### src/rtl/mem_seq_pkg.sv
// Shared types and constants for the memory access sequencer:
// FSM states, access sizes, fault causes, byte-enable patterns and lane helpers.
package mem_seq_pkg;

    localparam int CNT_W = 10;

    typedef enum logic [1:0] {
        ST_IDLE   = 2'b00,
        ST_ACCESS = 2'b01,
        ST_DONE   = 2'b10
    } state_t;

    typedef enum logic [1:0] {
        SZ_WORD = 2'b00,
        SZ_HALF = 2'b01,
        SZ_BYTE = 2'b10
    } size_t;

    localparam logic [1:0] FAULT_NONE     = 2'b00;
    localparam logic [1:0] FAULT_TIMEOUT  = 2'b01;
    localparam logic [1:0] FAULT_MISALIGN = 2'b10;

    // Byte-enable pattern at offset 0; shifted right by the lane offset.
    localparam logic [3:0] BE_BYTE = 4'b1000;
    localparam logic [3:0] BE_HALF = 4'b1100;
    localparam logic [3:0] BE_WORD = 4'b1111;

    // True when the low address bits do not suit the access size.
    function automatic logic is_misaligned(input size_t size, input logic [1:0] off);
        case (size)
            SZ_HALF: is_misaligned = off[0];
            SZ_WORD: is_misaligned = (off != 2'b00);
            default: is_misaligned = 1'b0;
        endcase
    endfunction

    // Lane offset actually used: offending low bits are dropped.
    function automatic logic [1:0] align_offset(input size_t size, input logic [1:0] off);
        case (size)
            SZ_HALF: align_offset = {off[1], 1'b0};
            SZ_WORD: align_offset = 2'b00;
            default: align_offset = off;
        endcase
    endfunction

endpackage

### src/rtl/mem_lane_align.sv
// Big-endian byte-lane steering: byte enables and replicated store data for
// the bus, plus lane selection and sign/zero extension of load data.
module mem_lane_align
    import mem_seq_pkg::*;
(
    input  logic [1:0]  offset_i,
    input  size_t       size_i,
    input  logic        sign_i,
    input  logic [31:0] store_data_i,
    input  logic [31:0] rdata_i,
    output logic [3:0]  be_o,
    output logic [31:0] wdata_o,
    output logic [31:0] load_data_o
);

    logic [1:0] off;
    assign off = align_offset(size_i, offset_i);

    // Lane enables, store replication and load extraction for the access size.
    always_comb begin
        logic [7:0]  byte_sel;
        logic [15:0] half_sel;
        be_o        = BE_WORD;
        wdata_o     = store_data_i;
        load_data_o = rdata_i;
        byte_sel    = rdata_i[31:24];
        half_sel    = rdata_i[31:16];
        case (size_i)
            SZ_BYTE: begin
                be_o    = BE_BYTE >> off;
                wdata_o = {4{store_data_i[7:0]}};
                case (off)
                    2'd0:    byte_sel = rdata_i[31:24];
                    2'd1:    byte_sel = rdata_i[23:16];
                    2'd2:    byte_sel = rdata_i[15:8];
                    default: byte_sel = rdata_i[7:0];
                endcase
                load_data_o = {{24{sign_i & byte_sel[7]}}, byte_sel};
            end
            SZ_HALF: begin
                be_o        = BE_HALF >> off;
                wdata_o     = {2{store_data_i[15:0]}};
                half_sel    = off[1] ? rdata_i[15:0] : rdata_i[31:16];
                load_data_o = {{16{sign_i & half_sel[15]}}, half_sel};
            end
            default: begin
                be_o        = BE_WORD;
                wdata_o     = store_data_i;
                load_data_o = rdata_i;
            end
        endcase
    end

endmodule

### src/rtl/mem_access_sequencer.sv
// Multi-cycle data-memory access controller: stalls the core while a load or
// store runs on a handshaked bus, aborts on timeout, returns extended load data.
// Optional macro MISALIGN_TRAP_EN: misaligned accesses fault instead of issuing.
module mem_access_sequencer
    import mem_seq_pkg::*;
#(
    parameter int unsigned TIMEOUT_CYCLES = 255
) (
    input  logic        clk,
    input  logic        rst_n,
    input  logic        MEM_WR,
    input  logic        MEM_TO_REG,
    input  logic        MEM_BYTE_OP,
    input  logic        MEM_HALFWORD_OP,
    input  logic        MEM_SIGN_EXT,
    input  logic [31:0] addr,
    input  logic [31:0] store_data,
    output logic        STALL,
    output logic [31:0] load_data,
    output logic        load_valid,
    output logic        fault,
    output logic [1:0]  fault_cause,
    output logic        bus_req,
    output logic        bus_we,
    output logic [31:0] bus_addr,
    output logic [3:0]  bus_be,
    output logic [31:0] bus_wdata,
    input  logic [31:0] bus_rdata,
    input  logic        bus_ready
);

    localparam logic [CNT_W-1:0] CNT_LAST = CNT_W'(TIMEOUT_CYCLES - 1);

    state_t           state_q, state_d;
    logic [CNT_W-1:0] cnt_q, cnt_d;
    logic [31:0]      addr_q;
    size_t            size_q;
    logic             sign_q;
    logic [31:0]      sdata_q;
    logic             we_q;
    logic             load_q;
    logic             faulted_q;
    logic [1:0]       fault_cause_q;
    logic [31:0]      load_data_q;

    logic             request;
    size_t            size_in;
    logic             accept;
    logic             misalign;
    logic             capture;
    logic             timeout;
    logic             stall_c;
    logic             in_access;
    logic [3:0]       lane_be;
    logic [31:0]      lane_wdata;
    logic [31:0]      lane_load;

    // Requests are not seen while reset is held, keeping STALL low in reset.
    assign request = (MEM_WR | MEM_TO_REG) & rst_n;
    assign size_in = MEM_BYTE_OP ? SZ_BYTE : (MEM_HALFWORD_OP ? SZ_HALF : SZ_WORD);

    mem_lane_align u_lane (
        .offset_i     (addr_q[1:0]),
        .size_i       (size_q),
        .sign_i       (sign_q),
        .store_data_i (sdata_q),
        .rdata_i      (bus_rdata),
        .be_o         (lane_be),
        .wdata_o      (lane_wdata),
        .load_data_o  (lane_load)
    );

    // Next-state, wait counter and handshake decisions for IDLE/ACCESS/DONE.
    always_comb begin
        state_d   = state_q;
        cnt_d     = cnt_q;
        accept    = 1'b0;
        misalign  = 1'b0;
        capture   = 1'b0;
        timeout   = 1'b0;
        stall_c   = 1'b0;
        in_access = 1'b0;
        case (state_q)
            ST_IDLE: begin
                if (request) begin
                    stall_c = 1'b1;
                    accept  = 1'b1;
                    cnt_d   = '0;
`ifdef MISALIGN_TRAP_EN
                    if (is_misaligned(size_in, addr[1:0])) begin
                        misalign = 1'b1;
                        state_d  = ST_DONE;
                    end else
`endif
                    begin
                        state_d = ST_ACCESS;
                    end
                end
            end
            ST_ACCESS: begin
                stall_c   = 1'b1;
                in_access = 1'b1;
                cnt_d     = cnt_q + 1'b1;
                if (bus_ready) begin
                    capture = 1'b1;
                    state_d = ST_DONE;
                end else if (cnt_q == CNT_LAST) begin
                    timeout = 1'b1;
                    state_d = ST_DONE;
                end
            end
            ST_DONE: begin
                state_d = ST_IDLE;
            end
            default: begin
                state_d = ST_IDLE;
            end
        endcase
    end

    // State, counter, latched access fields, fault status and load result.
    always_ff @(posedge clk or negedge rst_n) begin
        if (!rst_n) begin
            state_q       <= ST_IDLE;
            cnt_q         <= '0;
            addr_q        <= '0;
            size_q        <= SZ_WORD;
            sign_q        <= 1'b0;
            sdata_q       <= '0;
            we_q          <= 1'b0;
            load_q        <= 1'b0;
            faulted_q     <= 1'b0;
            fault_cause_q <= FAULT_NONE;
            load_data_q   <= '0;
        end else begin
            state_q <= state_d;
            cnt_q   <= cnt_d;
            if (accept) begin
                addr_q    <= addr;
                size_q    <= size_in;
                sign_q    <= MEM_SIGN_EXT;
                sdata_q   <= store_data;
                we_q      <= MEM_WR;
                load_q    <= MEM_TO_REG & ~MEM_WR;
                faulted_q <= misalign;
            end
            if (misalign) begin
                fault_cause_q <= FAULT_MISALIGN;
            end
            if (timeout) begin
                faulted_q     <= 1'b1;
                fault_cause_q <= FAULT_TIMEOUT;
            end
            if (capture) begin
                load_data_q <= lane_load;
            end
        end
    end

    assign STALL       = stall_c;
    assign bus_req     = in_access;
    assign bus_we      = we_q;
    assign bus_addr    = {addr_q[31:2], 2'b00};
    assign bus_be      = in_access ? lane_be : 4'b0000;
    assign bus_wdata   = lane_wdata;
    assign load_data   = load_data_q;
    assign load_valid  = (state_q == ST_DONE) & load_q & ~faulted_q;
    assign fault       = (state_q == ST_DONE) & faulted_q;
    assign fault_cause = fault_cause_q;

endmodule

### config.mk
export PLATFORM = asap7
export DESIGN_NAME = mem_access_sequencer
export DESIGN_NICKNAME = d
export VERILOG_FILES = /design/src/rtl/mem_seq_pkg.sv /design/src/rtl/mem_lane_align.sv /design/src/rtl/mem_access_sequencer.sv
export SDC_FILE = /design/constraint.sdc
export NUM_CORES = 1
export LEC_CHECK = 0
export BUFFER_PORTS_ARGS = -buffer_cell BUFx2_ASAP7_75t_R
export CAP_MARGIN = 20
export CORE_UTILIZATION = 49
export CORNER = WC
export DETAILED_ROUTE_END_ITERATION = 12
export GPL_ROUTABILITY_DRIVEN = 0
export GPL_TIMING_DRIVEN = 0
export PLACE_DENSITY = 0.79
export SETUP_SLACK_MARGIN = 10.0
export SLEW_MARGIN = 15
export SYNTH_ARGS = -nofsm -noshare
export SYNTH_HDL_FRONTEND = slang
export SYNTH_SLANG_ARGS = --single-unit
### constraint.sdc
# times in ps, capacitances in fF
create_clock -name clk -period 380 [get_ports clk]
set_input_delay 38 -clock clk [delete_from_list [all_inputs] [get_ports clk]]
set_output_delay 38 -clock clk [all_outputs]
set_load 3 [all_outputs]
### asap7_excerpts/config.mk
# Some lines of asap7/config.mk
# A value set with ?= is a default, which the design's own settings replace.
export DONT_USE_CELLS          = *x1p*_ASAP7* *xp*_ASAP7*
export DONT_USE_CELLS          += SDF* ICG*
export MIN_ROUTING_LAYER       ?= M2
export MIN_CLK_ROUTING_LAYER   ?= M4
export MAX_ROUTING_LAYER       ?= M7
### asap7_excerpts/tech.lef
# Some lines of asap7/lef/asap7_tech_1x_201209.lef
LAYER M2
  TYPE ROUTING ;
  DIRECTION HORIZONTAL ;
  WIDTH 0.018 ;
  PITCH 0.045 0.036 ;
END M2
LAYER M3
  TYPE ROUTING ;
  DIRECTION VERTICAL ;
  PITCH 0.036 ;
  WIDTH 0.018 ;
END M3
LAYER M4
  TYPE ROUTING ;
  DIRECTION HORIZONTAL ;
  PITCH 0.048 ;
  WIDTH 0.024 ;
END M4
LAYER M5
  TYPE ROUTING ;
  DIRECTION VERTICAL ;
  PITCH 0.048 ;
  WIDTH 0.024 ;
END M5
LAYER M6
  TYPE ROUTING ;
  DIRECTION HORIZONTAL ;
  PITCH 0.064 ;
  WIDTH 0.032 ;
END M6
LAYER M7
  TYPE ROUTING ;
  DIRECTION VERTICAL ;
  PITCH 0.064 ;
  WIDTH 0.032 ;
  TYPE ROUTING ;
  DIRECTION VERTICAL ;
END M7
# Some lines of asap7/lef/asap7sc7p5t_28_R_1x_220121a.lef
SITE asap7sc7p5t
  CLASS CORE ;
  SIZE 0.054 BY 0.270 ;
END asap7sc7p5t
### asap7_excerpts/setRC.tcl
# Some lines of asap7/setRC.tcl
# kohm/um and fF/um, for estimates until the routed wires are extracted.
set_layer_rc -layer M2 -resistance 4.62311E-02 -capacitance 1.84542E-01
set_layer_rc -layer M3 -resistance 3.63251E-02 -capacitance 1.53955E-01
set_layer_rc -layer M4 -resistance 2.03083E-02 -capacitance 1.89434E-01
set_layer_rc -layer M5 -resistance 1.93005E-02 -capacitance 1.71593E-01
set_layer_rc -layer M6 -resistance 1.18619E-02 -capacitance 1.76146E-01
set_layer_rc -layer M7 -resistance 1.25311E-02 -capacitance 1.47030E-01
set_wire_rc -signal -resistance 3.23151E-02 -capacitance 1.73323E-01
set_wire_rc -clock -resistance 5.13971E-02 -capacitance 1.44549E-01
### asap7_excerpts/cells.lib
/* Parts of the Liberty data used for synthesis and timing (excerpt, values as in the source). It
   holds, for a selection of cell families, the type with the most instances after synthesis (run
   1). Some cells of the worst setup path after layout (run 1) are included. Delay tables are given
   for some arcs of that path, cut to the rows and columns near its slews and loads. Of an arc's
   conditions, only those that set its delay on the path are kept. Further tables are examples, with
   their first few index points only. All files have the units and conditions of the first. Other
   cells, attributes and tables are omitted. */
/* asap7/lib/NLDM/asap7sc7p5t_AO_RVT_SS_nldm_211120.lib.gz */
library (asap7sc7p5t_AO_RVT_SS_nldm_211120) {
  delay_model : table_lookup;
  capacitive_load_unit (1,ff);
  leakage_power_unit : "1pW";
  time_unit : "1ps";
  voltage_unit : "1V";
  nom_temperature : 100;
  nom_voltage : 0.63;
  operating_conditions (PVT_0P63V_100C) {
    process : 1;
    temperature : 100;
    voltage : 0.63;
  }
  cell (AO21x1_ASAP7_75t_R) {
    area : 0.08748;
    leakage_power () {
      value : 1595.57;
    }
    pin (Y) {
      direction : output;
      function : "(A1 * A2) + (B)";
    }
    pin (A1) {
      direction : input;
      capacitance : 0.514506;
    }
    pin (A2) {
      direction : input;
      capacitance : 0.528252;
    }
    pin (B) {
      direction : input;
      capacitance : 0.529141;
    }
  }
}
/* asap7/lib/NLDM/asap7sc7p5t_INVBUF_RVT_SS_nldm_220122.lib.gz */
library (asap7sc7p5t_INVBUF_RVT_SS_nldm_211120) {
  lu_table_template (delay_template_7x7_x1) {
    variable_1 : input_net_transition;
    variable_2 : total_output_net_capacitance;
  }
  cell (BUFx6f_ASAP7_75t_R) {
    area : 0.1458;
    pin (Y) {
      direction : output;
      function : "A";
      timing () {
        related_pin : "A";
        timing_sense : positive_unate;
        timing_type : combinational;
        cell_rise (delay_template_7x7_x1) {
          index_1 ("10, 20, 40, 80");
          index_2 ("2.88, 5.76");
          values ( \
            "22.4354, 26.2877", \
            "26.0903, 29.8465", \
            "32.6793, 36.4116", \
            "41.9632, 45.89" \
          );
        }
      }
    }
    pin (A) {
      direction : input;
      capacitance : 1.11924;
    }
  }
  cell (INVx1_ASAP7_75t_R) {
    area : 0.04374;
    leakage_power () {
      value : 707.158;
    }
    pin (Y) {
      direction : output;
      function : "!A";
    }
    pin (A) {
      direction : input;
      capacitance : 0.578766;
    }
  }
}
/* asap7/lib/NLDM/asap7sc7p5t_OA_RVT_SS_nldm_211120.lib.gz */
library (asap7sc7p5t_OA_RVT_SS_nldm_211120) {
  lu_table_template (delay_template_7x7_x1) {
    variable_1 : input_net_transition;
    variable_2 : total_output_net_capacitance;
  }
  cell (OA21x2_ASAP7_75t_R) {
    area : 0.10206;
    pin (Y) {
      direction : output;
      function : "(A1 * B) + (A2 * B)";
      timing () {
        related_pin : "B";
        timing_sense : positive_unate;
        timing_type : combinational;
        when : "(A1 * !A2)";
        cell_rise (delay_template_7x7_x1) {
          index_1 ("20, 40");
          index_2 ("1.44, 2.88");
          values ( \
            "35.238, 41.0318", \
            "40.1875, 45.9779" \
          );
        }
      }
    }
    pin (A1) {
      direction : input;
      capacitance : 0.513005;
    }
    pin (A2) {
      direction : input;
      capacitance : 0.542924;
    }
    pin (B) {
      direction : input;
      capacitance : 0.531608;
    }
  }
}
/* asap7/lib/NLDM/asap7sc7p5t_SEQ_RVT_SS_nldm_220123.lib */
library (asap7sc7p5t_SEQ_RVT_SS_nldm_220123) {
  lu_table_template (delay_template_7x7) {
    variable_1 : input_net_transition;
    variable_2 : total_output_net_capacitance;
  }
  power_lut_template (passive_power_template_7x1) {
    variable_1 : input_transition_time;
  }
  cell (DFFASRHQNx1_ASAP7_75t_R) {
    area : 0.37908;
    leakage_power () {
      value : 4004.39;
    }
    pin (QN) {
      direction : output;
      function : "IQN";
      timing () {
        related_pin : "CLK";
        timing_sense : non_unate;
        timing_type : rising_edge;
        cell_rise (delay_template_7x7) {
          index_1 ("20, 40, 80");
          index_2 ("1.44, 2.88");
          values ( \
            "89.1247, 102.605", \
            "96.0466, 109.524", \
            "106.946, 120.426" \
          );
        }
      }
    }
    pin (CLK) {
      direction : input;
      capacitance : 0.433982;
      internal_power () {
        when : "(!D * !RESETN * !SETN * !QN)";
        rise_power (passive_power_template_7x1) {
          index_1 ("5, 10, 20");
          values ( \
            "0.212268, 0.210696, 0.208206" \
          );
        }
      }
    }
    pin (D) {
      direction : input;
      capacitance : 0.527811;
    }
    pin (RESETN) {
      direction : input;
      capacitance : 0.704025;
    }
    pin (SETN) {
      direction : input;
      capacitance : 1.02641;
    }
    ff (IQN,IQNN) {
      clear : "!SETN";
      clocked_on : "CLK";
      next_state : "!D";
      preset : "!RESETN";
    }
  }
}
/* asap7/lib/NLDM/asap7sc7p5t_SIMPLE_RVT_SS_nldm_211120.lib.gz */
library (asap7sc7p5t_SIMPLE_RVT_SS_nldm_211120) {
  lu_table_template (delay_template_7x7_x1) {
    variable_1 : input_net_transition;
    variable_2 : total_output_net_capacitance;
  }
  cell (NAND2x1_ASAP7_75t_R) {
    area : 0.08748;
    pin (Y) {
      direction : output;
      function : "(!A) + (!B)";
      timing () {
        related_pin : "B";
        timing_sense : negative_unate;
        timing_type : combinational;
        cell_rise (delay_template_7x7_x1) {
          index_1 ("10, 20");
          index_2 ("0.72, 1.44");
          values ( \
            "13.9611, 18.9133", \
            "17.548, 22.3197" \
          );
        }
      }
    }
    pin (A) {
      direction : input;
      capacitance : 0.924899;
    }
    pin (B) {
      direction : input;
      capacitance : 0.924444;
    }
  }
  cell (XNOR2x2_ASAP7_75t_R) {
    area : 0.16038;
    pin (Y) {
      direction : output;
      function : "(A * B) + (!A * !B)";
      timing () {
        related_pin : "A";
        timing_sense : negative_unate;
        timing_type : combinational;
        when : "!B";
        cell_fall (delay_template_7x7_x1) {
          index_1 ("10, 20");
          index_2 ("1.44, 2.88, 5.76");
          values ( \
            "52.5217, 58.1019, 67.1152", \
            "55.9613, 61.532, 70.52" \
          );
        }
      }
    }
    pin (A) {
      direction : input;
      capacitance : 0.902191;
    }
    pin (B) {
      direction : input;
      capacitance : 0.858791;
    }
  }
}
# [Word level (Yosys, flattened, before mapping)]
# Index checks and enable logic that the tools add are counted.
[op_classes] muxes=28 div_mod_pow=0 multipliers=0 addsub=1 order_cmp=0 shift=2 n_eq_ne=9 reduce_logical=7 bitwise_logic=10
[ops] operator="32-bit case mux with 2 select lines" count=2
[ops] operator="8-bit case mux with 3 select lines" count=1
[ops] operator="10-bit case mux with 2 select lines" count=1
[ops] operator="16-bit 2-to-1 mux" count=1
[ops] operator="1-bit 2-to-1 mux" count=11
[ops] operator="10-bit by 1-bit adder with 10-bit output (second input constant)" count=1
[ops] operator="10-bit by 8-bit == test with 1-bit output (second input constant)" count=1
[ops] operator="10-bit 2-to-1 mux" count=1
[ops] operator="2-bit 2-to-1 mux" count=5
[ops] operator="8-bit 2-to-1 mux" count=1
[ops] operator="2-bit case mux with 2 select lines" count=2
[ops] operator="4-bit case mux with 2 select lines" count=1
[ops] operator="4-bit by 2-bit >> shifter with 4-bit output (first input constant)" count=2
[ops] operator="1-bit AND" count=7
[ops] operator="2-bit by 1-bit == test with 1-bit output (second input constant)" count=3
[ops] operator="2-bit == test (second input constant)" count=3
[ops] operator="2-bit zero test" count=3
[ops] operator="4-bit 2-to-1 mux" count=1
[ops] operator="2-bit AND reduction" count=2
[ops] operator="2-bit nonzero test" count=2
[ops] operator="3-bit inequality test (second input constant)" count=1
[ops] operator="2-bit inequality test (second input constant)" count=1
[ops] operator="1-bit inverter" count=2
[ops] operator="1-bit case mux with 2 select lines" count=1
[ops] operator="1-bit bitwise OR" count=1
[totals] wordCells=68 latch_bits=0 ff_bits=116 memories=0 inputBits=104 output_inout_bits=107 ram_bits=0 mem_bits_ro=0

# [Logic depth before layout (Yosys ltp)]
# Gate-level depths: netlist (run 1).
[depth] ltp_word=7 depth_mapped=7 mapped_depth_nobuf=5

# [Hierarchy]
# Synthesis (run 1) repeated with hierarchy kept, for this count alone.
[unflattened] hier_cells=771 hier_area_um2=99.071
[modules_own_cells] module="mem_access_sequencer" cells_per_inst=554 n_inst=1 seq_area_each_um2=43.594 area_each_um2=77.289
[modules_own_cells] module="mem_lane_align" cells_per_inst=217 n_inst=1 seq_area_each_um2=0.000 area_each_um2=21.783

# [Worst setup path after synthesis (run 1)]
# Ideal clock, no wire load.
[synth_path] kind="register to output" start="reg state_q[0]" end="out bus_be[2]" arrival_time_ps=375.7 path_stages_with_launch=7 path_slack_ps=-33.7 path_buffers=2 required_ps=342.0 cell_sequence="DFFASRHQNx1 -> INVx1 -> NAND2x1 -> INVx1 -> BUFx3 -> OA211x2 -> BUFx2"
[synth_between] elab_chain_len=3
[synth_rtl] element="start: declaration" line_no="mem_access_sequencer.sv:34" text="state_t state_q, state_d;"
[synth_rtl] element="start signal: assignment" line_no="mem_access_sequencer.sv:136" text="state_q <= state_d;"
[synth_rtl] element="2-bit by 1-bit == test with 1-bit output" line_no="mem_access_sequencer.sv:83" text="case (state_q)"
[synth_rtl] element="1-bit 2-to-1 mux" line_no="mem_access_sequencer.sv:83"
[synth_rtl] element="named net bus_req" line_no="mem_access_sequencer.sv:23" text="output logic bus_req,"
[synth_rtl] element="4-bit 2-to-1 mux" line_no="mem_access_sequencer.sv:164" text="assign bus_be = in_access ? lane_be : 4'b0000;"
[synth_rtl] element="end: declaration" line_no="mem_access_sequencer.sv:26" text="output logic [3:0] bus_be,"
# The timed path passes the listed nets, and every way through them passes these cells.

# [Worst setup path after layout (run 1)]
[layout_path] start="reg size_q[1]" end="out bus_wdata[23]"
[layout_between] elab_chain_len=2 elab_cells_between_ends=3 cone_classes="eq/ne: 2; mux: 1"
[layout_rtl] element="start: declaration" line_no="mem_access_sequencer.sv:37" text="size_t size_q;"
[layout_rtl] element="start signal: assignment" line_no="mem_access_sequencer.sv:140" text="size_q <= size_in;"
[layout_rtl] element="2-bit by 1-bit == test with 1-bit output or 2-bit == test (tied branches)" line_no="mem_lane_align.sv:28" text="case (size_i)"
[layout_rtl] element="32-bit case mux with 2 select lines (*)" line_no="mem_lane_align.sv:28"
[layout_rtl] element="end: declaration" line_no="mem_access_sequencer.sv:27" text="output logic [31:0] bus_wdata,"
# Every way passes the cells marked *; elsewhere a longest branch is shown, timed or not.

# [Cells and area after synthesis (run 1), for the excerpt's cell types]
[synth_cell_usage] lib_cell="DFFASRHQNx1" count=115 total_area_um2=43.594
[synth_cell_usage] lib_cell="AO21x1" count=98 total_area_um2=8.573
[synth_cell_usage] lib_cell="INVx1" count=92 total_area_um2=4.024
[synth_cell_usage] lib_cell="NAND2x1" count=40 total_area_um2=3.499
[synth_cell_usage] lib_cell="OA21x2" count=39 total_area_um2=3.980
[synth_cell_usage] lib_cell="XNOR2x2" count=1 total_area_um2=0.160
[synth_cell_usage] lib_cell="BUFx6f" count=1 total_area_um2=0.146
[synth_cell_usage] lib_cell="other types (28)" count=336 total_area_um2=34.146
[synth_cell_usage] lib_cell="total" count=722 total_area_um2=98.123

# [Worst setup path after layout (run 1), arc by arc]
# With extracted wires. A load is pins plus wire; the timer also models wire resistance, so a delay can differ from the table's value at that load.
[layout_launch] kind="register to output" launch_clock_arrival_ps=122.1
[layout_arcs] lib_cell="DFFASRHQNx1" pins="CLK to QN" edges="rise to rise" wire_delay_in_ps=0.0 input_transition_ps=21.8 load_cap_fF=1.48 cell_delay_ps=90.1
[layout_arcs] lib_cell="BUFx6f" pins="A to Y" edges="rise to rise" wire_delay_in_ps=0.2 input_transition_ps=42.0 load_cap_fF=2.86 cell_delay_ps=33.1
[layout_arcs] lib_cell="XNOR2x2" pins="A to Y" edges="rise to fall" wire_delay_in_ps=0.2 input_transition_ps=14.0 load_cap_fF=1.88 cell_delay_ps=55.5
[layout_arcs] lib_cell="BUFx6f" pins="A to Y" edges="fall to fall" wire_delay_in_ps=0.1 input_transition_ps=21.5 load_cap_fF=4.24 cell_delay_ps=30.8
[layout_arcs] lib_cell="BUFx12f" pins="A to Y" edges="fall to fall" wire_delay_in_ps=0.2 input_transition_ps=14.8 load_cap_fF=10.32 cell_delay_ps=29.0
[layout_arcs] lib_cell="BUFx12f" pins="A to Y" edges="fall to fall" wire_delay_in_ps=2.4 input_transition_ps=19.8 load_cap_fF=8.01 cell_delay_ps=29.8
[layout_arcs] lib_cell="NAND2x1" pins="B to Y" edges="fall to rise" wire_delay_in_ps=1.6 input_transition_ps=16.4 load_cap_fF=1.19 cell_delay_ps=19.4
[layout_arcs] lib_cell="OA21x2" pins="B to Y" edges="rise to rise" wire_delay_in_ps=0.2 input_transition_ps=37.2 load_cap_fF=1.83 cell_delay_ps=41.0
[layout_arcs] lib_cell="BUFx6f" pins="A to Y" edges="rise to rise" wire_delay_in_ps=0.3 input_transition_ps=22.1 load_cap_fF=4.04 cell_delay_ps=28.1
[layout_capture] arrival_time_ps=484.7 required_ps=342.0 path_slack_ps=-142.7

==> results of run 1 <==
==> cells in the mapped netlist (all sizes together) <==
cell type	n	share of area [%]
AND2	29	2.6
AND3	65	5.8
AND4	3	0.31
AO21	98	8.7
AO22	1	0.13
AO221	32	4.8
AO32	7	0.83
AOI21	10	1.2
AOI211	1	0.18
AOI22	16	2.4
AOI221	7	1.5
BUF	97	7.6
DFFASRHQN	115	44
INV	93	4.2
NAND2	41	3.7
NOR2	33	2.9
NOR3	1	0.16
OA21	39	4.1
OA211	6	0.71
OA22	1	0.15
OA221	1	0.24
OA31	7	1.6
OAI21	5	0.59
OR2	1	0.089
OR3	5	0.45
OR4	3	0.31
OR5	2	0.24
TIEHI	1	0.045
TIELO	1	0.045
XNOR2	1	0.16
==> routing by layer <==
metal | vias to the layer above | global-route usage (%) | share of wire [%]
M1 | 3568 | - | -
M2 | 5305 | 30.5 | 28
M3 | 1172 | 31.1 | 51
M4 | 211 | 5.33 | 15
M5 | 3 | 4.35 | 6.1
M6 | 2 | 0 | 0
M7 | - | 0 | 0
==> worst min-delay path: cells and delay by family <==
kind	cells	cell delay [ps]
buf+inv	3	138
==> through the flow <==
step | setup slack [ps] | instance area [sq um] | hold WS, ps | util (%) | std cells
after floorplan | -23.0 | 104 | 9.75 | - | 838
after global placement | -383 | 122 | 74.3 | 61.8 | 1149
final | -143 | 161 | 4.16 | 81.4 | 1464
after detailed placement | -126 | 123 | 45.3 | 62.2 | 1151
after global routing | -156 | 161 | 2.96 | 81.4 | 1464
after CTS | -135 | 153 | 0.847 | 77.4 | 1430
==> flip-flops by register name (all words and copies together) (netlist names) <==
register / count
load_q: 1
state_q: 2
sign_q: 1
faulted_q: 1
sdata_q: 32
size_q: 2
load_data: 32
cnt_q: 10
addr_q: 32
fault_cause: 1
bus_we: 1
==> cell usage in the layout, fill, tap and decap left out, types with 3 or more instances in the layout <==
master       instances
AO21x1              98
BUFx3               49
AOI22x1             16
OA31x2               7
TIEHIx1            115
TIELOx1              3
BUFx6f              60
AO221x1             32
BUFx12f             28
INVx4                5
AND3x4               7
DFFASRHQNx1        115
AOI221x1             7
INVx1               79
NOR2x2              23
AND2x2              27
INVx2               10
BUFx2              444
BUFx10              20
NAND2x2              6
OA211x2              6
OA21x2              39
OR3x1                5
INVx3                4
BUFx4f               5
AND3x1              58
AND4x1               3
AO32x1               7
NAND2x1             35
OR4x1                3
AOI21x1             10
NOR2x1              10
OAI21x1              5
==> final timing paths <==
check                               start             end  slack [ps]  depth (start not counted)
setup / recovery                size_q[1]   bus_wdata[23]        -143                          8
hold / removal                      rst_n   load_data[13]           4                          3
setup reg to reg               state_q[0]     sdata_q[11]         -72                          8
hold reg to reg            fault_cause[0]  fault_cause[0]          78                          1
max in group asynchronous           rst_n  fault_cause[0]         234                          7
min in group clk            bus_rdata[11]   load_data[11]           5                          3
==> power groups by stage <==
stage                     logic, W  registers (W)  clock network [W]
after floorplan           0.000624       0.000471                  0
after global placement    0.000830       0.000481                  0
after detailed placement  0.000837       0.000482                  0
after CTS                 0.000999       0.000480           0.000305
after global routing       0.00115       0.000499           0.000317
final                      0.00112       0.000495           0.000309
==> final cells by class <==
class / count / area (sq um) / share of cell area [%]
Buffer: 93 / 11.4 / 7.10
Sequential cell: 115 / 43.6 / 27.1
Tie cell: 118 / 5.16 / 3.20
Tap cell: 104 / 3.03 / 1.88
Clock buffer: 22 / 4.23 / 2.63
Clock inverter: 7 / 0.583 / 0.362
Multi-Input combinational cell: 416 / 45.6 / 28.3
Timing Repair Buffer: 496 / 43.0 / 26.7
Inverter: 93 / 4.39 / 2.72
==> logic make-up (layout without fill, tap and decap cells) <==
logic type                after synthesis  after routing  share of synthesized area, %
other                                   2            118                        0.0892
AOI/OAI and AO/OA                     231            232                          27.0
and+or+nand+nor                       183            183                          16.6
DFF                                   115            115                          44.4
xor gates and xnor gates                1              1                         0.163
buffers and inverters                 190            711                          11.8
==> timing repair <==
item | in CTS | in global routing
gates cloned | 17 | 6
pin swaps | 11 | 30
hold endpoints to repair | 169 | 6
endpoints found under the setup margin | 144 | 154
hold buffers | 196 | 2
setup buffers | 37 | 33
==> metrics, run 1 <==
status finished, violations left; violated checks setup timing; clock latency on the worst-skew pair approximately 120 ps; Pre-Repair DR Iteration Count 4; Fmax 1.91 GHz; GRT overflow 0; CTS root buffer BUFx4; CTS sink cnt 115; Tot Pwr roughly 0.0019 W; LEAKAGE roughly 1900 nW; CTS Buf Count 17; share of cells above drive strength 1 55.4%; vias per inst 7.01; DP HPWL 1910 um; CP delay by family, top buffers and inverters; Psw 0.000741 W; Via Count ~10,000; Req. time, crit path 342 ps; # IOs 211; first-pass GRT wire length 4830 um; Starting Density roughly half; CTS HTree Levels 4; Antenna Nets Post-Route 0; chip height around 16 um; Post-Syn Instances 722; routed wire length 3550 um; M4 wire length 542 um; Rel. slew slack 36.6%; unrepaired setup endpoints after global routing yes; Clock transition at path regs around 22 ps; PortBufs 207; drt drc 0; Seq pwr share about a quarter; crit path kind register to primary output; final hold viol count 0; Setup crit start kind register; Synth cell types 35; largest net degree at the start of global routing 50; 1st-iter DRT viols 285; fin crit period approximately 520 ps; critical-path cell list BUFx6f -> XNOR2x2 -> BUFx6f -> BUFx12f -> BUFx12f -> NAND2x1 -> OA21x2 -> BUFx6f; WP data arrival 485 ps; Worst-Margin Slew 203 ps; sw frac between 30 and 40%; most used cell, CP BUFx6f; final worst setup slack -143 ps; Comb pwr share 58.1%; GRT Resource Usage Total approximately 15%; netlist area before placement 98.1 sq um; Layout area overhead 64.1%; Syn Area/Cell between 0.1 and 0.15 sq um; CP max FO 5; CTS max path bufs 2; NumNets Final 1,454; crit path buf inv count 5; final period utilization 138%; maxcap violations 0; clk_skew 7.32 ps; M2 WL 988 um; Core Footprint 198 sq um; Yosys warning count 1; Slowest cell on crit path DFFASRHQNx1; routed wl M3 1800 um; Max IR drop VDD 4.62 mV; register area share after synthesis 44.4%; Critical Path Max Stage Delay 90 ps; floorplan row count 52; Final setup viols 144; per-cell routed wire length 2.42 um; n_diodes 0; setup TNS -9445 ps; vias in the first global route 9,176; number of synthesized register bits 115; clock group share of total power between 10% and 20%; fin. max-slew vios 0; power density over the cells 11,900 nW/um^2; CTS tree done; Tightest Hold Check Type input pin to asynchronous set/reset pin; Chip Width 16.2 um; die area 261 sq um; Int Power 0.00118 W; crit end category primary output; Fill cells around 730
(Power assumes the default switching activity.)
==> run 2, diff against run 1 <==
- CORE_UTILIZATION: 49 -> 40
- PLACE_DENSITY: 0.79 -> 0.67
==> metrics, run 2 (synthesized netlist as in run 1, its figures left out) <==
status finished, violations left; violated checks setup timing; routed wire length 3100 um (-13%); clk_skew 8.88 ps (+1.56 ps); Rel. slew slack 58.3% (+22 points); Fmax 1.96 GHz (+2.4%); Psw 0.000725 W (-2.2%); post-route cell area 160 sq um (-0.75%); clock latency on the worst-skew pair 125 ps (+2 ps); CTS HTree Levels 4 (unchanged); routed wl M3 1540 um (-14%); crit end category primary output; Pre-Repair DR Iteration Count 4 (unchanged); first-pass GRT wire length 4540 um (-6.2%); GRT overflow 0 (unchanged); NumNets Final 1,445 (-0.62%); CTS sink cnt 115 (unchanged); Tot Pwr 0.00190 W (-1.1%); Setup crit start kind register; most frequent cells in the layout BUFx2 (442), DFFASRHQNx1 (115), TIEHIx1 (115); LEAKAGE 1850 nW (-2.5%); M2 WL 1050 um (+6.5%); Chip Width 17.7 um (+9.4%); final hold viol count 0 (unchanged); CP max FO 5 (unchanged); chip height 17.7 um (+9.4%); commonest non-fill, non-tap cell in the layout BUFx2; Seq pwr share 25.8% (about the same); crit path kind register to primary output; vias in the first global route 8,781 (-4.3%); GRT Resource Usage Total 11.7% (-2.9 points); maxcap violations 0 (unchanged); vias per inst 6.50 (-7.2%); fin crit period 510 ps (-12.3 ps); drt drc 0 (unchanged); CTS max path bufs 2 (unchanged); share of cells above drive strength 1 55.2% (-0.20 points); 1st-iter DRT viols 195 (-32%); Worst-Margin Slew 133 ps (-69.5 ps); DP HPWL 1990 um (+4.7%); per-cell routed wire length 2.11 um (-13%); Tightest Hold Check Type input pin to asynchronous set/reset pin; placed cells 1,161 (+0.87%); final worst setup slack -130 ps (+12.3 ps); clock group share of total power 16.7% (+0.6 points); Core Footprint 240 sq um (+21%); PortBufs 207 (unchanged); largest net degree at the start of global routing 50 (unchanged); CTS root buffer BUFx4; Via Count 9,547 (-7.0%); final period utilization 134% (-3.2 points); Max IR drop VDD 4.61 mV (-0.25%); Req. time, crit path 342 ps (about the same); die area 312 sq um (+20%); CTS Buf Count 17 (unchanged); WP data arrival 472 ps (-12 ps); Slowest cell on crit path DFFASRHQNx1; Critical Path Max Stage Delay 107 ps (+17 ps); Layout area overhead 62.9%; Comb pwr share 57.5% (-0.6 points); Starting Density 40.9% (-8.7 points); unrepaired setup endpoints after global routing yes; power density over the cells 11,900 nW/um^2 (-0.40%); Int Power 0.00117 W (-0.49%); floorplan row count 57 (+9.6%); Clock transition at path regs 23 ps (about the same); CTS tree done; Finished Layout Cells 1,468 (+0.27%); Placement Cell Area 124 sq um (+0.33%); n_diodes 0 (unchanged); Antenna Nets Post-Route 0 (unchanged); M4 wire length 380 um (-30%); sw frac 38.2% (-0.41 points); # IOs 211 (unchanged); critical-path cell list XNOR2x2 -> BUFx6f -> BUFx12f -> BUFx12f -> NAND2x2 -> OA21x2 -> BUFx6f; Final setup viols 145 (+0.69%); fin. max-slew vios 0 (unchanged)
==> run 2: through the flow <==
step / util [%] / setup TNS, ps / setup slack (ps) / hold slack [ps]
2_1_floorplan: - / -107 / -23.0 / 9.75
6_report: 66.6 / -8196 / -130 / 4.67
3_3_place_gp: 51.0 / -32768 / -382 / 74.2
4_1_cts: 64.3 / -6989 / -133 / 3.80
5_1_grt: 66.6 / -9394 / -145 / 0.878
3_5_place_dp: 51.4 / -4540 / -82.6 / 39.3
==> run 2: worst paths after layout <==
| kind | cells past startpoint | startpoint | end | slack, ps |
|---|---|---|---|---|
| worst max register to register | 10 | size_q[1] | load_data[0] | -70 |
| min in group clk | 5 | bus_rdata[30] | load_data[30] | 8 |
| worst max-delay path | 7 | size_q[0] | bus_wdata[23] | -130 |
| max in group asynchronous | 5 | rst_n | load_data[3] | 314 |
| worst min-delay path | 4 | rst_n | load_data[4] | 5 |
| worst min register to register | 1 | fault_cause[0] | fault_cause[0] | 80 |
==> run 2: worst max-delay path, delay by kind of cell, from the launching register on <==
family / cells / cell delay (ps)
buffers and inverters: 4 / 117
AO/OA/AOI/OAI: 1 / 39
AND/OR/NAND/NOR: 1 / 13
XOR/XNOR: 1 / 69
flip-flops: 1 / 107
==> run 2: cell type report <==
class | instances | area [sq um]
Fill cell | 1162 | 80.3
Multi-Input combinational cell | 415 | 45.4
Sequential cell | 115 | 43.6
Timing Repair Buffer | 487 | 41.8
Buffer | 94 | 11.0
Tie cell | 118 | 5.16
Inverter | 93 | 4.36
Clock buffer | 20 | 3.92
Tap cell | 114 | 3.32
Clock inverter | 12 | 1.39
==> run 2: power by group through the flow <==
stage | clock network (W) | registers, W | logic (W)
after global placement | 0 | 0.000483 | 0.000836
final | 0.000317 | 0.000488 | 0.00109
after global routing | 0.000329 | 0.000494 | 0.00113
after floorplan | 0 | 0.000471 | 0.000624
after CTS | 0.000319 | 0.000478 | 0.00103
after detailed placement | 0 | 0.000483 | 0.000841
==> run 2: per-layer routing <==
layer  global-route usage, %  vias up  part of all wire [%]
M7                         0        -                     0
M1                         -     3551                     -
M4                      4.48      127                    12
M2                      25.6     5153                    34
M6                         0        0                     0
M5                      3.53        0                   4.1
M3                      23.6      716                    50
==> run 2: timing repair <==
item / 4_1_cts / 5_1_grt
setup endpoints to repair: 145 / 154
gates resized for setup: 190 / 105
pin swaps: 16 / 39
endpoints found under the hold margin: 220 / 0
setup buffers: 46 / 20
cloned: 13 / 3
hold buffers: 199 / 0
